--- src/rtl/period_meter.sv ---
// ---------------------------------------------------------------------------
// period_meter
//   Measures the period of an external square wave in system-clock cycles.
//   signalIn is synchronised, rising edges are detected, and the number of
//   clock cycles between consecutive rising edges is presented on a
//   valid/ready output. A sticky timeout flags a missing edge, and a sticky
//   overrun flags a dropped result.
//
// Ports
//   clock        in   1      system clock, rising edge
//   reset        in   1      asynchronous, active-high; clears all state
//   enable       in   1      1 = measure, 0 = return to IDLE (partial count lost)
//   signalIn     in   1      asynchronous signal under measurement
//   periodValue  out  WIDTH  last measured period in clock cycles
//   periodValid  out  1      periodValue holds an unconsumed result
//   periodReady  in   1      consumer accepts when periodValid & periodReady
//   timeout      out  1      sticky: no edge within TIMEOUT_CYCLES; cleared by next capture
//   overrun      out  1      sticky: a result was dropped; cleared only by reset
//   debugState   out  2      current FSM state (IDLE/ARM/MEASURE)
//
// Handshake: a result is transferred on every clock edge where periodValid
//   and periodReady are both 1. periodValid, once raised, stays high and
//   periodValue stays stable until that transfer; periodReady may change
//   freely and has no combinational path to any output.
// ---------------------------------------------------------------------------
module period_meter #(
    parameter int unsigned      WIDTH          = 32,
    parameter logic [WIDTH-1:0] TIMEOUT_CYCLES = WIDTH'(1000000),
    parameter int unsigned      SYNC_STAGES    = 2
) (
    input  logic             clock,
    input  logic             reset,
    input  logic             enable,
    input  logic             signalIn,
    output logic [WIDTH-1:0] periodValue,
    output logic             periodValid,
    input  logic             periodReady,
    output logic             timeout,
    output logic             overrun,
    output logic [1:0]       debugState
);

    localparam logic [1:0] ST_IDLE    = 2'd0;
    localparam logic [1:0] ST_ARM     = 2'd1;
    localparam logic [1:0] ST_MEASURE = 2'd2;

    logic [SYNC_STAGES-1:0] sync_q;
    logic                   history;
    logic                   edge_det;
    logic [1:0]             state;
    logic [WIDTH-1:0]       counter;
    logic                   capture;
    logic                   accept;
    logic                   timeout_hit;

    // Synchroniser chain plus one history flop for rising-edge detection.
    always_ff @(posedge clock or posedge reset) begin
        if (reset) begin
            sync_q  <= '0;
            history <= 1'b0;
        end else begin
            sync_q  <= {sync_q[SYNC_STAGES-2:0], signalIn};
            history <= sync_q[SYNC_STAGES-1];
        end
    end

    always_comb begin
        edge_det    = sync_q[SYNC_STAGES-1] & ~history;
        capture     = enable && (state == ST_MEASURE) && edge_det;
        // An edge in the same cycle as the timeout count wins over the timeout.
        timeout_hit = enable && (state == ST_MEASURE) && !edge_det &&
                      (counter == TIMEOUT_CYCLES);
        // A fresh result can be taken if the slot is empty or being drained now.
        accept      = !periodValid || periodReady;
    end

    // Measurement FSM. counter holds the cycles since the last accepted edge,
    // so it reads P exactly when an edge P cycles after the previous one lands.
    always_ff @(posedge clock or posedge reset) begin
        if (reset) begin
            state   <= ST_IDLE;
            counter <= '0;
        end else if (!enable) begin
            state   <= ST_IDLE;
            counter <= '0;
        end else begin
            case (state)
                ST_IDLE: begin
                    counter <= '0;
                    state   <= ST_ARM;
                end
                ST_ARM: begin
                    if (edge_det) begin
                        counter <= WIDTH'(1);
                        state   <= ST_MEASURE;
                    end
                end
                ST_MEASURE: begin
                    if (edge_det) begin
                        counter <= WIDTH'(1);
                    end else if (counter == TIMEOUT_CYCLES) begin
                        counter <= '0;
                        state   <= ST_ARM;
                    end else begin
                        counter <= counter + WIDTH'(1);
                    end
                end
                default: begin
                    counter <= '0;
                    state   <= ST_IDLE;
                end
            endcase
        end
    end

    // Result register and status flags. These run independently of enable so
    // a pending result survives a stop and is still drained by the consumer.
    always_ff @(posedge clock or posedge reset) begin
        if (reset) begin
            periodValue <= '0;
            periodValid <= 1'b0;
            timeout     <= 1'b0;
            overrun     <= 1'b0;
        end else if (capture) begin
            if (accept) begin
                periodValue <= counter;
                periodValid <= 1'b1;
                timeout     <= 1'b0;
            end else begin
                overrun     <= 1'b1;
            end
        end else begin
            if (periodValid && periodReady) begin
                periodValid <= 1'b0;
            end
            if (timeout_hit) begin
                timeout <= 1'b1;
            end
        end
    end

    assign debugState = state;

endmodule

--- config.mk ---
export PLATFORM = asap7
export DESIGN_NAME = period_meter
export DESIGN_NICKNAME = d
export VERILOG_FILES = /design/src/rtl/period_meter.sv
export SDC_FILE = /design/constraint.sdc
export NUM_CORES = 1
export LEC_CHECK = 0
export ABC_AREA = 1
export BUFFER_PORTS_ARGS = -buffer_cell BUFx4_ASAP7_75t_R
export CAP_MARGIN = 5
export CORE_UTILIZATION = 40
export CORNER = BC
export CTS_BUF_LIST = BUFx8_ASAP7_75t_R
export DETAILED_ROUTE_END_ITERATION = 12
export HOLD_SLACK_MARGIN = 5.0
export SLEW_MARGIN = 10
export SYNTH_ARGS = -nofsm -noshare
export SYNTH_HDL_FRONTEND = slang
export SYNTH_SLANG_ARGS = --single-unit
--- constraint.sdc ---
# times in ps, capacitances in fF
create_clock -name clock -period 230 [get_ports clock]
set_clock_uncertainty 10 [all_clocks]
set_input_delay 23 -clock clock [delete_from_list [all_inputs] [get_ports clock]]
set_output_delay 23 -clock clock [all_outputs]
set_load 1 [all_outputs]
Yosys cells after proc, flatten, opt, wreduce, memory -nomap -nowiden
Index checks and enable logic that the tools add are counted.
{"block": "totals", "word_cells": 51, "register_bits": 72, "in_bits": 5, "out_inout_bits": 37}
{"block": "op_classes", "mux": 16, "reduce_logical": 16, "n_eq_ne": 7, "n_bitwise": 3, "n_addsub": 1}
{"op": "32-bit 2-to-1 mux", "n": 4}
{"op": "32-bit case mux with 2 select lines", "n": 1}
{"op": "32-bit by 1-bit adder with 32-bit output, second input constant", "n": 1}
{"op": "32-bit by 20-bit == test with 1-bit output, second input constant", "n": 1}
{"op": "2-bit 2-to-1 mux", "n": 4}
{"op": "2-bit AND reduction", "n": 4}
{"op": "1-bit 2-to-1 mux", "n": 6}
{"op": "3-bit != test, second input constant", "n": 2}
{"op": "2-bit case mux with 3 select lines", "n": 1}
{"op": "1-bit logical AND", "n": 5}
{"op": "2-bit nonzero test", "n": 2}
{"op": "3-bit by 2-bit != test with 1-bit output, second input constant", "n": 1}
{"op": "3-bit AND reduction", "n": 1}
{"op": "2-bit by 1-bit == test with 1-bit output, second input constant", "n": 1}
{"op": "2-bit == test, second input constant", "n": 1}
{"op": "1-bit zero test", "n": 2}
{"op": "2-bit zero test", "n": 1}
{"op": "2-bit by 1-bit != test with 1-bit output, second input constant", "n": 1}
{"op": "1-bit NOT", "n": 2}
{"op": "1-bit AND", "n": 1}
{"op": "1-bit logical OR", "n": 1}

Longest topological paths before layout
Gate-level depths: netlist of run 1.
{"block": "logic_depth", "word_depth": 7, "ltp_mapped": 10, "mapped_depth_nobuf": 9}

Worst setup path before layout of run 1
Ideal clock, no wire load.
{"block": "synth_path", "path_type": "register to register", "startpoint": "register counter[20]", "endpoint": "register counter[22]", "setup_time_ps": 15.1, "t_required_ps": 204.9, "stages_incl_launch_ff": 9, "arrival_ps": 195.3, "slack_ps": 9.6, "cell_sequence": "DFFASRHQNx1 -> NAND2x1 -> NOR2x1 -> NAND2x1 -> NOR2x1 -> AOI21x1 -> NOR2x2 -> BUFx6f -> AOI21x1"}
{"block": "synth_between", "elab_chain_len": 5, "word_cells_on_any_way": 6}
{"element": "from (decl)", "line": "51", "text": "logic [WIDTH-1:0] counter;"}
{"element": "from (signal assigned)", "line": "105", "text": "counter <= counter + WIDTH'(1);"}
{"element": "32-bit by 1-bit adder with 32-bit output / 32-bit by 20-bit == test with 1-bit output (equally long branches)", "line": "105, 101"}
{"element": "32-bit 2-to-1 mux (*)", "line": "101", "text": "end else if (counter == TIMEOUT_CYCLES) begin"}
{"element": "32-bit 2-to-1 mux (*)", "line": "99", "text": "if (edge_det) begin"}
{"element": "32-bit case mux with 2 select lines (*)", "line": "87", "text": "case (state)"}
{"element": "32-bit 2-to-1 mux (*)", "line": "83", "text": "end else if (!enable) begin"}
Mark *: on every way between the ends. The rest lies on a longest branch, timed or not.
A chain may end at the register's enable or synchronous reset.

Worst setup path after layout of run 1
{"block": "layout_path", "startpoint": "register state[0], in the netlist debugState[0]", "endpoint": "register counter[23]"}
{"block": "layout_between", "elab_chain_len": 3, "word_cells_on_any_way": 5}
{"element": "from (decl)", "line": "50", "text": "logic [1:0] state;"}
{"element": "from (signal assigned)", "line": "81", "text": "state <= ST_IDLE;"}
{"element": "from (signal assigned)", "line": "84", "text": "state <= ST_IDLE;"}
{"element": "from (signal assigned)", "line": "90", "text": "state <= ST_ARM;"}
{"element": "2-bit == test / 2-bit by 1-bit == test with 1-bit output (equally long branches)", "line": "87"}
{"element": "32-bit case mux with 2 select lines", "line": "87"}
{"element": "32-bit 2-to-1 mux", "line": "83"}
Parallel ways exist; a longest one is shown, timed or not.

==> flow_results.xml, run 1 <==
<?xml version="1.0" encoding="UTF-8"?>
<metrics>
  <group name="outcome">
    <metric name="run_status" unit="">complete, no violations</metric>
  </group>
  <group name="layout">
    <metric name="post_route_cells_drive_above_1_share" unit="%">21.7</metric>
    <metric name="antenna_cells" unit="">0</metric>
    <metric name="nNetsFinal" unit="">663</metric>
    <metric name="syn2layout_area_growth" unit="%">23.3</metric>
  </group>
  <group name="setup_path">
    <metric name="critical_path.startpoint_type" unit="">flop</metric>
    <metric name="cp-end-kind" unit="">flop</metric>
    <metric name="cp_slowest_cell" unit="">DFFASRHQNx1</metric>
    <metric name="worstReg2RegEnd" unit="">counter[23]</metric>
    <metric name="path_class" unit="">reg2reg</metric>
    <metric name="cp_cell_sequence" unit="">INVx2 -&gt; AND3x1 -&gt; NAND2x1 -&gt; INVx2 -&gt; NOR3x1 -&gt; XOR2x2 -&gt; NOR2x1</metric>
    <metric name="critPathMaxFanout" unit="">10</metric>
    <metric name="setup.reg_to_reg.worst_slack" unit="ps">5</metric>
    <metric name="cp_data_arrival_time" unit="ps">242</metric>
    <metric name="path_common_cell" unit="">INVx2</metric>
    <metric name="r2r-start" unit="">debugState[0]</metric>
    <metric name="rr_worst_depth" unit="">7</metric>
    <metric name="data_required_time_at_the_worst_endpoint" unit="ps">247</metric>
    <metric name="worst_path_largest_cell_delay" unit="ps">48</metric>
  </group>
  <group name="timing">
    <metric name="final.hold.worst_slack" unit="ps">6.53</metric>
    <metric name="slew_limit_headroom" unit="%">77.7</metric>
    <metric name="rsz0062_at_grt" unit="">yes</metric>
    <metric name="setup_viol_count_final" unit="">0</metric>
    <metric name="final_min_period_over_clock_period" unit="%">98.0</metric>
    <metric name="achievable-frequency" unit="MHz">4440</metric>
    <metric name="finalHoldViolations" unit="">0</metric>
    <metric name="finalCriticalPeriod" unit="ps">225</metric>
    <metric name="timing_worst_slew_pin_value" unit="ps">71.4</metric>
    <metric name="timing.final.max_slew_violations" unit="">0</metric>
  </group>
  <group name="power">
    <metric name="power.sequential.fraction" unit="%">37.3</metric>
    <metric name="intPower" unit="mW">1.16</metric>
    <metric name="sw_frac_of_total" unit="%">33.5</metric>
    <metric name="vdd_ir_drop_max" unit="mV">4.37</metric>
    <metric name="power.clock.fraction" unit="%">23.5</metric>
    <metric name="power" unit="mW">1.74</metric>
    <metric name="power_switching" unit="uW">583</metric>
    <metric name="power.combinational.fraction" unit="%">39.2</metric>
    <metric name="power.density_cell_area" unit="nW/um^2">21700</metric>
    <metric name="total_leakage_power" unit="nW">40.9</metric>
  </group>
  <group name="global_route">
    <metric name="grt_pass1_vias" unit="">4134</metric>
    <metric name="largest_net_degree_at_the_start_of_global_routing" unit="">33</metric>
    <metric name="gr-usage-all-layers" unit="%">7.76</metric>
    <metric name="grt_first_pass_wirelength" unit="um">2070</metric>
    <metric name="grt_overflow_total" unit="">0</metric>
  </group>
  <group name="die">
    <metric name="floorplan.io_pins" unit="">42</metric>
    <metric name="die-area" unit="sq um">218</metric>
    <metric name="floorplan.die.height" unit="um">14.8</metric>
    <metric name="start_util" unit="%">41.4</metric>
    <metric name="coreArea" unit="sq um">158</metric>
    <metric name="die-width" unit="um">14.8</metric>
    <metric name="rows" unit="">46</metric>
  </group>
  <group name="route">
    <metric name="final_antenna_net_count" unit="">0</metric>
    <metric name="wl" unit="um">1310</metric>
    <metric name="routed_length_on_m2" unit="um">541</metric>
    <metric name="routed_wire_length_per_instance" unit="um">1.73</metric>
    <metric name="remaining_drc_errors" unit="">0</metric>
    <metric name="via_count" unit="">4447</metric>
    <metric name="dr.pass1.iters" unit="">4</metric>
    <metric name="routed_via_density" unit="">5.89</metric>
    <metric name="drt_iter0_markers" unit="">103</metric>
    <metric name="dr_wl_m3" unit="um">639</metric>
    <metric name="route.m4.wl" unit="um">94</metric>
  </group>
  <group name="placement">
    <metric name="dpl.hpwl" unit="um">1020</metric>
    <metric name="buffer_ports.inserted" unit="">41</metric>
    <metric name="place_congestion" unit="">0.557</metric>
  </group>
  <group name="clocking">
    <metric name="cts-root-buf" unit="">BUFx8</metric>
    <metric name="cts.reportedPaths.clkPinSlew" unit="ps">13</metric>
    <metric name="h-tree-depth" unit="">3</metric>
    <metric name="maximum_root_to_sink_buffer_count" unit="">2</metric>
    <metric name="cts.sink_count" unit="">72</metric>
    <metric name="clock_tree_from_tritoncts" unit="">done</metric>
    <metric name="tritoncts.num_buffers" unit="">9</metric>
    <metric name="clock_latency" unit="ps">42</metric>
  </group>
  <group name="min_path">
    <metric name="min_to" unit="">periodValid</metric>
    <metric name="hold-path-cell-count" unit="">3</metric>
    <metric name="hold_path.startpoint" unit="">enable</metric>
    <metric name="hp-class" unit="">in2reg</metric>
  </group>
  <group name="yosys">
    <metric name="synth_cell_type_count" unit="">26</metric>
    <metric name="ys_seq_area_share" unit="%">41.9</metric>
    <metric name="netlist_area" unit="sq um">65.2</metric>
    <metric name="ys_seq_elements" unit="">72</metric>
    <metric name="synthesis.yosys.warnings" unit="">1</metric>
    <metric name="syn_inst" unit="">504</metric>
    <metric name="synth_area_per_cell" unit="sq um">0.129</metric>
  </group>
  <group name="run">
    <metric name="max-cap-violations" unit="">0</metric>
  </group>
</metrics>
## metal layers
layer | track usage, % | vias up | share of wire, %
M1 | - | 1762 | -
M3 | 15.7 | 175 | 49
M2 | 17.8 | 2465 | 41
M6 | 0 | 0 | 0
M7 | 0 | - | 0
M4 | 1.90 | 45 | 7.2
M5 | 2.56 | 0 | 2.6
## sequential cells by signal, indices dropped and copies added, names as in the netlist
register,cells
counter,32
history,1
debugState,2
sync_q,2
periodValue,32
overrun,1
periodValid,1
timeout,1
## worst max-delay path by stage
| stage | cells after the start | endpoint | slack [ps] | startpoint |
|---|---|---|---|---|
| finish | 7 | counter[23] | 5 | debugState[0] |
| global route | 10 | counter[27] | -1 | counter[5] |
| detailed placement | 7 | counter[23] | -16 | debugState[0] |
| floorplan | 8 | counter[22] | 10 | counter[20] |
| global placement | 7 | counter[23] | -11 | debugState[0] |
| CTS | 10 | counter[27] | 4 | counter[20] |
## cells by family (layout without fill, tap and decap cells)
kind of cell	count (synthesis)	in the layout	synth area share (%)
compound gates	68	68	10.7
buf+inv	106	194	8.26
other cells	1	72	0.0671
xor+xnor	11	11	2.71
flops	72	72	41.9
simple gates	246	246	36.4
## cells in the mapped netlist
cell type | number | share of area, %
BUFx6f | 2 | 0.45
AO22x1 | 3 | 0.60
TIEHIx1 | 1 | 0.067
AND4x1 | 2 | 0.31
BUFx2 | 5 | 0.56
INVx3 | 2 | 0.22
NOR2x1 | 111 | 15
BUFx3 | 6 | 0.81
NOR3x1 | 12 | 3.0
AO21x1 | 36 | 4.8
NOR2x2 | 3 | 0.67
AND2x2 | 15 | 2.0
DFFASRHQNx1 | 72 | 42
AOI21x1 | 16 | 2.9
AOI211x1 | 1 | 0.27
INVx4 | 1 | 0.13
NAND3x1 | 12 | 3.0
NAND2x2 | 4 | 0.89
INVx2 | 2 | 0.18
OAI22x1 | 1 | 0.22
INVx1 | 88 | 5.9
NAND2x1 | 70 | 9.4
OAI21x1 | 9 | 1.6
OA21x2 | 2 | 0.31
AND3x1 | 17 | 2.3
XOR2x2 | 11 | 2.7
## through the flow
step           TNS [ps]  cells  util (%)  setup WS (ps)  area [sq um]
5_1_grt           -1.35    755      51.0          -1.35          80.3
3_3_place_gp      -17.3    729      49.0          -10.6          77.3
6_report              0    755      51.0           4.54          80.3
2_1_floorplan         0    575         -           9.60          68.3
3_5_place_dp      -40.1    729      49.0          -15.8          77.3
4_1_cts               0    753      50.9           4.39          80.2
## critical path: cells and delay by family, from the launching register on
family / cells / cell delay, ps
simple gates: 4 / 83
flops: 1 / 48
buf+inv: 2 / 41
xor+xnor: 1 / 27
## power groups by stage
| stage | Clock [mW] | Sequential [mW] | Combinational, mW |
|---|---|---|---|
| global placement | 0 | 0.657 | 0.682 |
| floorplan | 0 | 0.651 | 0.404 |
| CTS | 0.414 | 0.651 | 0.691 |
| detailed placement | 0 | 0.659 | 0.684 |
| global route | 0.428 | 0.658 | 0.717 |
| finish | 0.408 | 0.650 | 0.682 |
## layout by cell type, fill, tap and decap left out, drive strengths merged
cell type  instances
AND4               2
DFFASRHQN         72
NOR2             114
AOI21             16
AO22               3
INV               99
NAND3             12
OAI21              9
TIEHI             72
BUF               95
NOR3              12
OA21               2
XOR2              11
AOI211             1
AND2              15
OAI22              1
AO21              36
AND3              17
NAND2             74
## area by class of cell
cell class                 instances  area, sq um
tie                               72         3.15
fill                             876         77.3
inverter                          93         4.23
tap                               92         2.68
clock inverter                     6        0.525
timing repair buffer              85         8.24
multi-input combinational        325         32.5
clock buffer                      10         1.75
sequential                        72         27.3
## repair_timing
action	4_1_cts	5_1_grt
hold endpoints to repair	20	0
setup buffers	2	2
endpoints found under the setup margin	18	5
cloned	0	0
pin swaps	0	1
gates resized for setup	1	0
hold buffers	6	0
No activity file was read; power rests on OpenSTA's default activity.
==> inputs of run 2 (changes only) <==
--- a/config.mk
+++ b/config.mk
@@ -8,11 +8,12 @@
 export ABC_AREA = 1
 export BUFFER_PORTS_ARGS = -buffer_cell BUFx4_ASAP7_75t_R
 export CAP_MARGIN = 5
-export CORE_UTILIZATION = 40
+export CORE_UTILIZATION = 45
 export CORNER = BC
 export CTS_BUF_LIST = BUFx8_ASAP7_75t_R
 export DETAILED_ROUTE_END_ITERATION = 12
 export HOLD_SLACK_MARGIN = 5.0
+export PLACE_DENSITY = 0.67
 export SLEW_MARGIN = 10
 export SYNTH_ARGS = -nofsm -noshare
 export SYNTH_HDL_FRONTEND = slang
==> constraint.sdc (replaced) <==
# times in ps, capacitances in fF
create_clock -name clock -period 187 [get_ports clock]
set_clock_uncertainty 10 [all_clocks]
set_input_delay 18.7 -clock clock [delete_from_list [all_inputs] [get_ports clock]]
set_output_delay 18.7 -clock clock [all_outputs]
set_load 1 [all_outputs]
==> run 2 against run 1 <==
The flow now finishes with violations (negative setup slack). Count of clock-buffer cells in the layout grew 1. Sequential power grew 23%. Register-to-register slack lost 21 ps. Critical path type unchanged.
==> flow_results.xml, run 2 (synthesis results as in run 1) <==
<?xml version="1.0" encoding="UTF-8"?>
<metrics>
  <group name="outcome">
    <metric name="run_status" unit="">complete, but fails checks</metric>
    <metric name="violations_in_the_final_reports" unit="">negative setup slack</metric>
  </group>
  <group name="die">
    <metric name="die-area" unit="sq um">197</metric>
    <metric name="start_util" unit="%">45.8</metric>
    <metric name="die-width" unit="um">14.0</metric>
    <metric name="floorplan.die.height" unit="um">14.0</metric>
    <metric name="floorplan.io_pins" unit="">42</metric>
    <metric name="rows" unit="">44</metric>
    <metric name="coreArea" unit="sq um">142</metric>
  </group>
  <group name="layout">
    <metric name="layout.cells.most_common" unit="">BUFx3</metric>
    <metric name="fin_util" unit="%">64.1</metric>
    <metric name="syn2layout_area_growth" unit="%">40.0</metric>
    <metric name="highest_count_cells_in_the_layout_ignoring_fill_and_taps" unit="">114 x BUFx3, 93 x NOR2x1, 84 x INVx1</metric>
    <metric name="top_regs" unit="">counter x32, periodValue x32</metric>
    <metric name="antenna_cells" unit="">0</metric>
    <metric name="stdcell_area" unit="sq um">91.3</metric>
    <metric name="nNetsFinal" unit="">756</metric>
    <metric name="post_route_cells_drive_above_1_share" unit="%">35.6</metric>
    <metric name="nFillCells" unit="">778</metric>
  </group>
  <group name="global_route">
    <metric name="grt_pass1_vias" unit="">4680</metric>
    <metric name="grt_first_pass_wirelength" unit="um">2220</metric>
    <metric name="largest_net_degree_at_the_start_of_global_routing" unit="">32</metric>
    <metric name="grt_overflow_total" unit="">0</metric>
    <metric name="gr-usage-all-layers" unit="%">8.96</metric>
  </group>
  <group name="min_path">
    <metric name="hp-class" unit="">in2reg</metric>
    <metric name="hold-path-cell-count" unit="">4</metric>
    <metric name="hold_path.startpoint" unit="">signalIn</metric>
    <metric name="min_to" unit="">sync_q[0]</metric>
  </group>
  <group name="placement">
    <metric name="dpl.hpwl" unit="um">1070</metric>
    <metric name="buffer_ports.inserted" unit="">41</metric>
    <metric name="place_congestion" unit="">0.570</metric>
    <metric name="postPlaceCellArea" unit="sq um">84.2</metric>
    <metric name="dp_slack" unit="ps">-16.9</metric>
  </group>
  <group name="route">
    <metric name="wl" unit="um">1440</metric>
    <metric name="remaining_drc_errors" unit="">0</metric>
    <metric name="final_antenna_net_count" unit="">0</metric>
    <metric name="via_count" unit="">4904</metric>
    <metric name="dr.pass1.iters" unit="">4</metric>
    <metric name="routed_via_density" unit="">5.82</metric>
    <metric name="routed_wire_length_per_instance" unit="um">1.71</metric>
    <metric name="drt_iter0_markers" unit="">62</metric>
  </group>
  <group name="setup_path">
    <metric name="critPathMaxFanout" unit="">8</metric>
    <metric name="setup.reg_to_reg.worst_slack" unit="ps">-17</metric>
    <metric name="worstReg2RegEnd" unit="">counter[24]</metric>
    <metric name="critical_path.startpoint_type" unit="">flop</metric>
    <metric name="path_class" unit="">reg2reg</metric>
    <metric name="critPathTopFamily" unit="">simple AND/OR/NAND/NOR gates</metric>
    <metric name="cp-end-kind" unit="">flop</metric>
    <metric name="cp_cell_sequence" unit="">NAND2x1 -&gt; INVx1 -&gt; NAND2x1 -&gt; NOR2x1 -&gt; NAND2x1 -&gt; OAI21x1 -&gt; NAND2x2 -&gt; NAND2x1 -&gt; NOR2x1</metric>
    <metric name="rr_worst_depth" unit="">9</metric>
    <metric name="r2r-start" unit="">counter[1]</metric>
    <metric name="cp_data_arrival_time" unit="ps">220</metric>
    <metric name="worst_path_largest_cell_delay" unit="ps">52</metric>
    <metric name="cp_slowest_cell" unit="">DFFASRHQNx1</metric>
    <metric name="data_required_time_at_the_worst_endpoint" unit="ps">204</metric>
    <metric name="path_common_cell" unit="">NAND2x1</metric>
    <metric name="worstPathBufferInverterCount" unit="">1</metric>
  </group>
  <group name="power">
    <metric name="total_leakage_power" unit="nW">55.0</metric>
    <metric name="power.density_cell_area" unit="nW/um^2">24400</metric>
    <metric name="vdd_ir_drop_max" unit="mV">7.76</metric>
  </group>
  <group name="timing">
    <metric name="fin_tns_setup" unit="ps">-371</metric>
    <metric name="rsz0062_at_grt" unit="">yes</metric>
    <metric name="final.hold.worst_slack" unit="ps">8.02</metric>
    <metric name="timing.final.max_slew_violations" unit="">0</metric>
    <metric name="timing_worst_slew_pin_value" unit="ps">87.7</metric>
    <metric name="final_min_period_over_clock_period" unit="%">109</metric>
    <metric name="setup_viol_count_final" unit="">33</metric>
    <metric name="achievable-frequency" unit="MHz">4910</metric>
    <metric name="finalHoldViolations" unit="">0</metric>
    <metric name="slew_limit_headroom" unit="%">72.6</metric>
    <metric name="finalCriticalPeriod" unit="ps">204</metric>
    <metric name="fin_ws" unit="ps">-16.8</metric>
  </group>
  <group name="clocking">
    <metric name="cts.sink_count" unit="">72</metric>
    <metric name="clock_latency" unit="ps">41</metric>
    <metric name="maximum_root_to_sink_buffer_count" unit="">2</metric>
    <metric name="cts-root-buf" unit="">BUFx8</metric>
    <metric name="clock_tree_from_tritoncts" unit="">done</metric>
    <metric name="h-tree-depth" unit="">3</metric>
    <metric name="cts.reportedPaths.clkPinSlew" unit="ps">11</metric>
    <metric name="tritoncts.num_buffers" unit="">9</metric>
  </group>
  <group name="run">
    <metric name="max-cap-violations" unit="">0</metric>
  </group>
</metrics>
[run 2: timing repair]
item / CTS / global route
setup endpoints to repair: 66 / 60
resized for setup: 19 / 29
pin swaps: 39 / 39
setup buffers: 14 / 5
gates cloned: 1 / 4
hold buffers: 7 / 0
endpoints found under the hold margin: 23 / 0
[run 2: metrics by stage]
stage          std cells  power, mW
2_1_floorplan        575       1.31
3_3_place_gp         800       1.70
3_5_place_dp         800       1.71
4_1_cts              834       2.20
5_1_grt              843       2.31
6_report             843       2.23
[run 2: worst min-delay path: stages]
cell and delay (ps):
BUFx2 11, BUFx2 12, BUFx4 17, BUFx2 13
[run 2: area by class of cell]
cell class	count	area (sq um)	share of cell area, %
multi-input combinational	326	34.8	38.2
sequential	72	27.3	29.9
timing repair buffer	177	17.0	18.6
inverter	93	4.33	4.75
tie	72	3.15	3.45
tap	88	2.57	2.81
clock buffer	11	1.92	2.11
clock inverter	4	0.175	0.192
[run 2: where the power goes]
part / switching, mW / internal, mW / leakage [nW]
clock: 0.199 / 0.269 / 1.74
combinational: 0.403 / 0.555 / 45.3
sequential: 0.114 / 0.686 / 7.89
total: 0.716 / 1.51 / 55.0
[run 2: worst max-delay path by stage]
stage | cells past startpoint | from | to | slack, ps
after detailed placement | 7 | counter[10] | counter[15] | -17
after CTS | 9 | counter[0] | counter[28] | -15
after global routing | 8 | counter[10] | counter[27] | -24
after global placement | 7 | counter[10] | counter[15] | -14
final | 9 | counter[1] | counter[24] | -17
after floorplan | 9 | counter[17] | counter[22] | -31
[run 2: per-layer routing]
layer	track usage, %	vias up	routed length, um
M7	0	-	0
M5	2.29	0	31
M3	18.8	208	750
M6	0	0	0
M2	20.0	2716	542
M1	-	1947	-
M4	2.42	33	114
==> inputs of run 3 (changes only) <==
--- a/config.mk
+++ b/config.mk
@@ -13,7 +13,6 @@
 export CTS_BUF_LIST = BUFx8_ASAP7_75t_R
 export DETAILED_ROUTE_END_ITERATION = 12
 export HOLD_SLACK_MARGIN = 5.0
-export PLACE_DENSITY = 0.67
 export SLEW_MARGIN = 10
 export SYNTH_ARGS = -nofsm -noshare
 export SYNTH_HDL_FRONTEND = slang
==> constraint.sdc (replaced) <==
# times in ps, capacitances in fF
create_clock -name clock -period 210 [get_ports clock]
set_clock_uncertainty 10 [all_clocks]
set_input_delay 21 -clock clock [delete_from_list [all_inputs] [get_ports clock]]
set_output_delay 21 -clock clock [all_outputs]
set_load 1 [all_outputs]
==> run 3 against run 2 <==
The run now ends clean. Non-clock buffer count shrank 64. Total power is 15% lower. Largest power group unchanged. Hold slack better by 0.68 ps. Fmax decreased by 0.76%. Die area stayed put.
==> flow_results.xml, run 3 (synthesis results as in run 1) <==
<?xml version="1.0" encoding="UTF-8"?>
<metrics>
  <group name="clocking">
    <metric name="cts-root-buf" unit="">BUFx8</metric>
    <metric name="maximum_root_to_sink_buffer_count" unit="">2</metric>
    <metric name="clock_tree_from_tritoncts" unit="">done</metric>
    <metric name="cts.sink_count" unit="">72</metric>
    <metric name="clock_latency" unit="ps">41</metric>
    <metric name="h-tree-depth" unit="">3</metric>
    <metric name="cts.reportedPaths.clkPinSlew" unit="ps">12</metric>
    <metric name="tritoncts.num_buffers" unit="">9</metric>
  </group>
  <group name="layout">
    <metric name="syn2layout_area_growth" unit="%">27.4</metric>
    <metric name="layout.cells.most_common" unit="">NOR2x1</metric>
    <metric name="antenna_cells" unit="">0</metric>
    <metric name="nNetsFinal" unit="">691</metric>
    <metric name="post_route_cells_drive_above_1_share" unit="%">25.9</metric>
    <metric name="top_regs" unit="">counter x32, periodValue x32</metric>
    <metric name="highest_count_cells_in_the_layout_ignoring_fill_and_taps" unit="">108 x NOR2x1, 86 x INVx1, 72 x DFFASRHQNx1, 72 x TIEHIx1, 68 x NAND2x1</metric>
    <metric name="post_layout_nonfiller_instances" unit="">779</metric>
  </group>
  <group name="route">
    <metric name="via_count" unit="">4531</metric>
    <metric name="routed_via_density" unit="">5.82</metric>
    <metric name="wl" unit="um">1290</metric>
    <metric name="dr.pass1.iters" unit="">3</metric>
    <metric name="dr_wl_m3" unit="um">641</metric>
    <metric name="remaining_drc_errors" unit="">0</metric>
    <metric name="final_antenna_net_count" unit="">0</metric>
    <metric name="drt_iter0_markers" unit="">75</metric>
    <metric name="routed_wire_length_per_instance" unit="um">1.66</metric>
    <metric name="routed_length_on_m2" unit="um">531</metric>
    <metric name="route.m4.wl" unit="um">81</metric>
  </group>
  <group name="power">
    <metric name="total_leakage_power" unit="nW">45.0</metric>
    <metric name="power.density_cell_area" unit="nW/um^2">22900</metric>
    <metric name="sw_frac_of_total" unit="%">32.5</metric>
    <metric name="power" unit="mW">1.90</metric>
    <metric name="power.clock.fraction" unit="%">22.9</metric>
    <metric name="power.combinational.fraction" unit="%">39.6</metric>
    <metric name="intPower" unit="mW">1.28</metric>
    <metric name="power_switching" unit="uW">617</metric>
    <metric name="vdd_ir_drop_max" unit="mV">5.60</metric>
    <metric name="power.sequential.fraction" unit="%">37.5</metric>
  </group>
  <group name="min_path">
    <metric name="hp-class" unit="">in2reg</metric>
    <metric name="hold-path-cell-count" unit="">4</metric>
    <metric name="hold_path.startpoint" unit="">periodReady</metric>
    <metric name="min_to" unit="">overrun</metric>
  </group>
  <group name="global_route">
    <metric name="grt_first_pass_wirelength" unit="um">2080</metric>
    <metric name="largest_net_degree_at_the_start_of_global_routing" unit="">30</metric>
    <metric name="grt_pass1_vias" unit="">4261</metric>
    <metric name="gr-usage-all-layers" unit="%">8.47</metric>
    <metric name="grt_overflow_total" unit="">0</metric>
  </group>
  <group name="outcome">
    <metric name="run_status" unit="">complete, no violations</metric>
  </group>
  <group name="timing">
    <metric name="timing_worst_slew_pin_value" unit="ps">84.2</metric>
    <metric name="finalCriticalPeriod" unit="ps">205</metric>
    <metric name="timing.final.max_slew_violations" unit="">0</metric>
    <metric name="setup_viol_count_final" unit="">0</metric>
    <metric name="slew_limit_headroom" unit="%">73.7</metric>
    <metric name="final_min_period_over_clock_period" unit="%">97.8</metric>
    <metric name="rsz0062_at_grt" unit="">yes</metric>
    <metric name="finalHoldViolations" unit="">0</metric>
    <metric name="achievable-frequency" unit="MHz">4870</metric>
  </group>
  <group name="die">
    <metric name="floorplan.io_pins" unit="">42</metric>
    <metric name="start_util" unit="%">45.8</metric>
    <metric name="die-area" unit="sq um">197</metric>
    <metric name="die-width" unit="um">14.0</metric>
    <metric name="coreArea" unit="sq um">142</metric>
    <metric name="floorplan.die.height" unit="um">14.0</metric>
    <metric name="rows" unit="">44</metric>
  </group>
  <group name="setup_path">
    <metric name="rr_worst_depth" unit="">9</metric>
    <metric name="r2r-start" unit="">counter[5]</metric>
    <metric name="critPathMaxFanout" unit="">10</metric>
    <metric name="setup.reg_to_reg.worst_slack" unit="ps">5</metric>
    <metric name="cp-end-kind" unit="">flop</metric>
    <metric name="worstReg2RegEnd" unit="">counter[22]</metric>
    <metric name="cp_data_arrival_time" unit="ps">222</metric>
    <metric name="data_required_time_at_the_worst_endpoint" unit="ps">227</metric>
    <metric name="path_class" unit="">reg2reg</metric>
    <metric name="critical_path.startpoint_type" unit="">flop</metric>
  </group>
  <group name="placement">
    <metric name="place_congestion" unit="">0.553</metric>
    <metric name="place.detailed.instances" unit="">743</metric>
    <metric name="buffer_ports.inserted" unit="">41</metric>
    <metric name="dpl.hpwl" unit="um">1020</metric>
  </group>
  <group name="run">
    <metric name="max-cap-violations" unit="">0</metric>
  </group>
</metrics>
[run 3: cell types whose count changed in the layout (fill, tap and decap cells not counted), sizes merged]
cell	change
INV	+1
AND3	-1
BUF	-64
[run 3: worst max path at each step]
stage                        from     endpoint  slack [ps]  cells past startpoint
global placement    debugState[0]  counter[15]          -5                      7
floorplan             counter[17]  counter[22]          -9                      9
finish                 counter[5]  counter[22]           5                      9
detailed placement  debugState[0]  counter[15]          -8                      7
global route        debugState[0]  counter[12]          -2                      7
CTS                    counter[5]  counter[22]         0.2                      9
[run 3: timing repair]
item	in CTS	in global routing
setup endpoints to repair	22	17
setup buffers	2	11
hold endpoints to repair	26	0
gates cloned	0	0
gates resized for setup	4	5
hold buffers	7	0
pin swaps	5	12
[run 3: worst max-delay path, cell delays in order (launching register included)]
cell and delay (ps):
DFFASRHQNx1 53, NAND2x1 22, BUFx3 16, NOR2x1 8, NAND2x1 12, NOR2x1 9, AOI21x1 15, NOR2x2 11
BUFx6f 18, AOI21x1 12
[run 3: power by group through the flow]
stage                     Sequential (mW)  Clock, mW  Combinational [mW]
after floorplan                     0.714          0               0.444
after global placement              0.719          0               0.746
after detailed placement            0.724          0               0.748
after CTS                           0.715      0.442               0.758
after global routing                0.723      0.461               0.791
final                               0.713      0.435               0.753
[run 3: final cells by class]
class	count	area (sq um)
Clock buffer	11	1.92
Clock inverter	5	0.292
Fill cell	818	59.4
Inverter	93	4.27
Multi-Input combinational cell	325	32.8
Sequential cell	72	27.3
Tap cell	88	2.57
Tie cell	72	3.15
Timing Repair Buffer	113	10.7
[run 3: per-stage QoR]
| step | util (%) | hold WS (ps) | setup slack (ps) | cell area, sq um | TNS (ps) |
|---|---|---|---|---|---|
| final | 58.3 | 8.70 | 4.68 | 83.0 | 0 |
| after global placement | 55.4 | 17.2 | -5.11 | 78.9 | -17.7 |
| after CTS | 57.5 | 7.14 | 0.162 | 81.9 | 0 |
| after detailed placement | 55.4 | 17.3 | -8.24 | 78.9 | -38.6 |
| after floorplan | - | 1.03 | -8.64 | 68.4 | -73.2 |
| after global routing | 58.3 | 7.82 | -1.78 | 83.0 | -8.62 |
[run 3: layer usage]
layer	share of wire, %	GRT usage, %
M3	50	17.4
M5	2.6	2.76
M2	41	19.0
M6	0	0
M4	6.3	2.03
M7	0	0
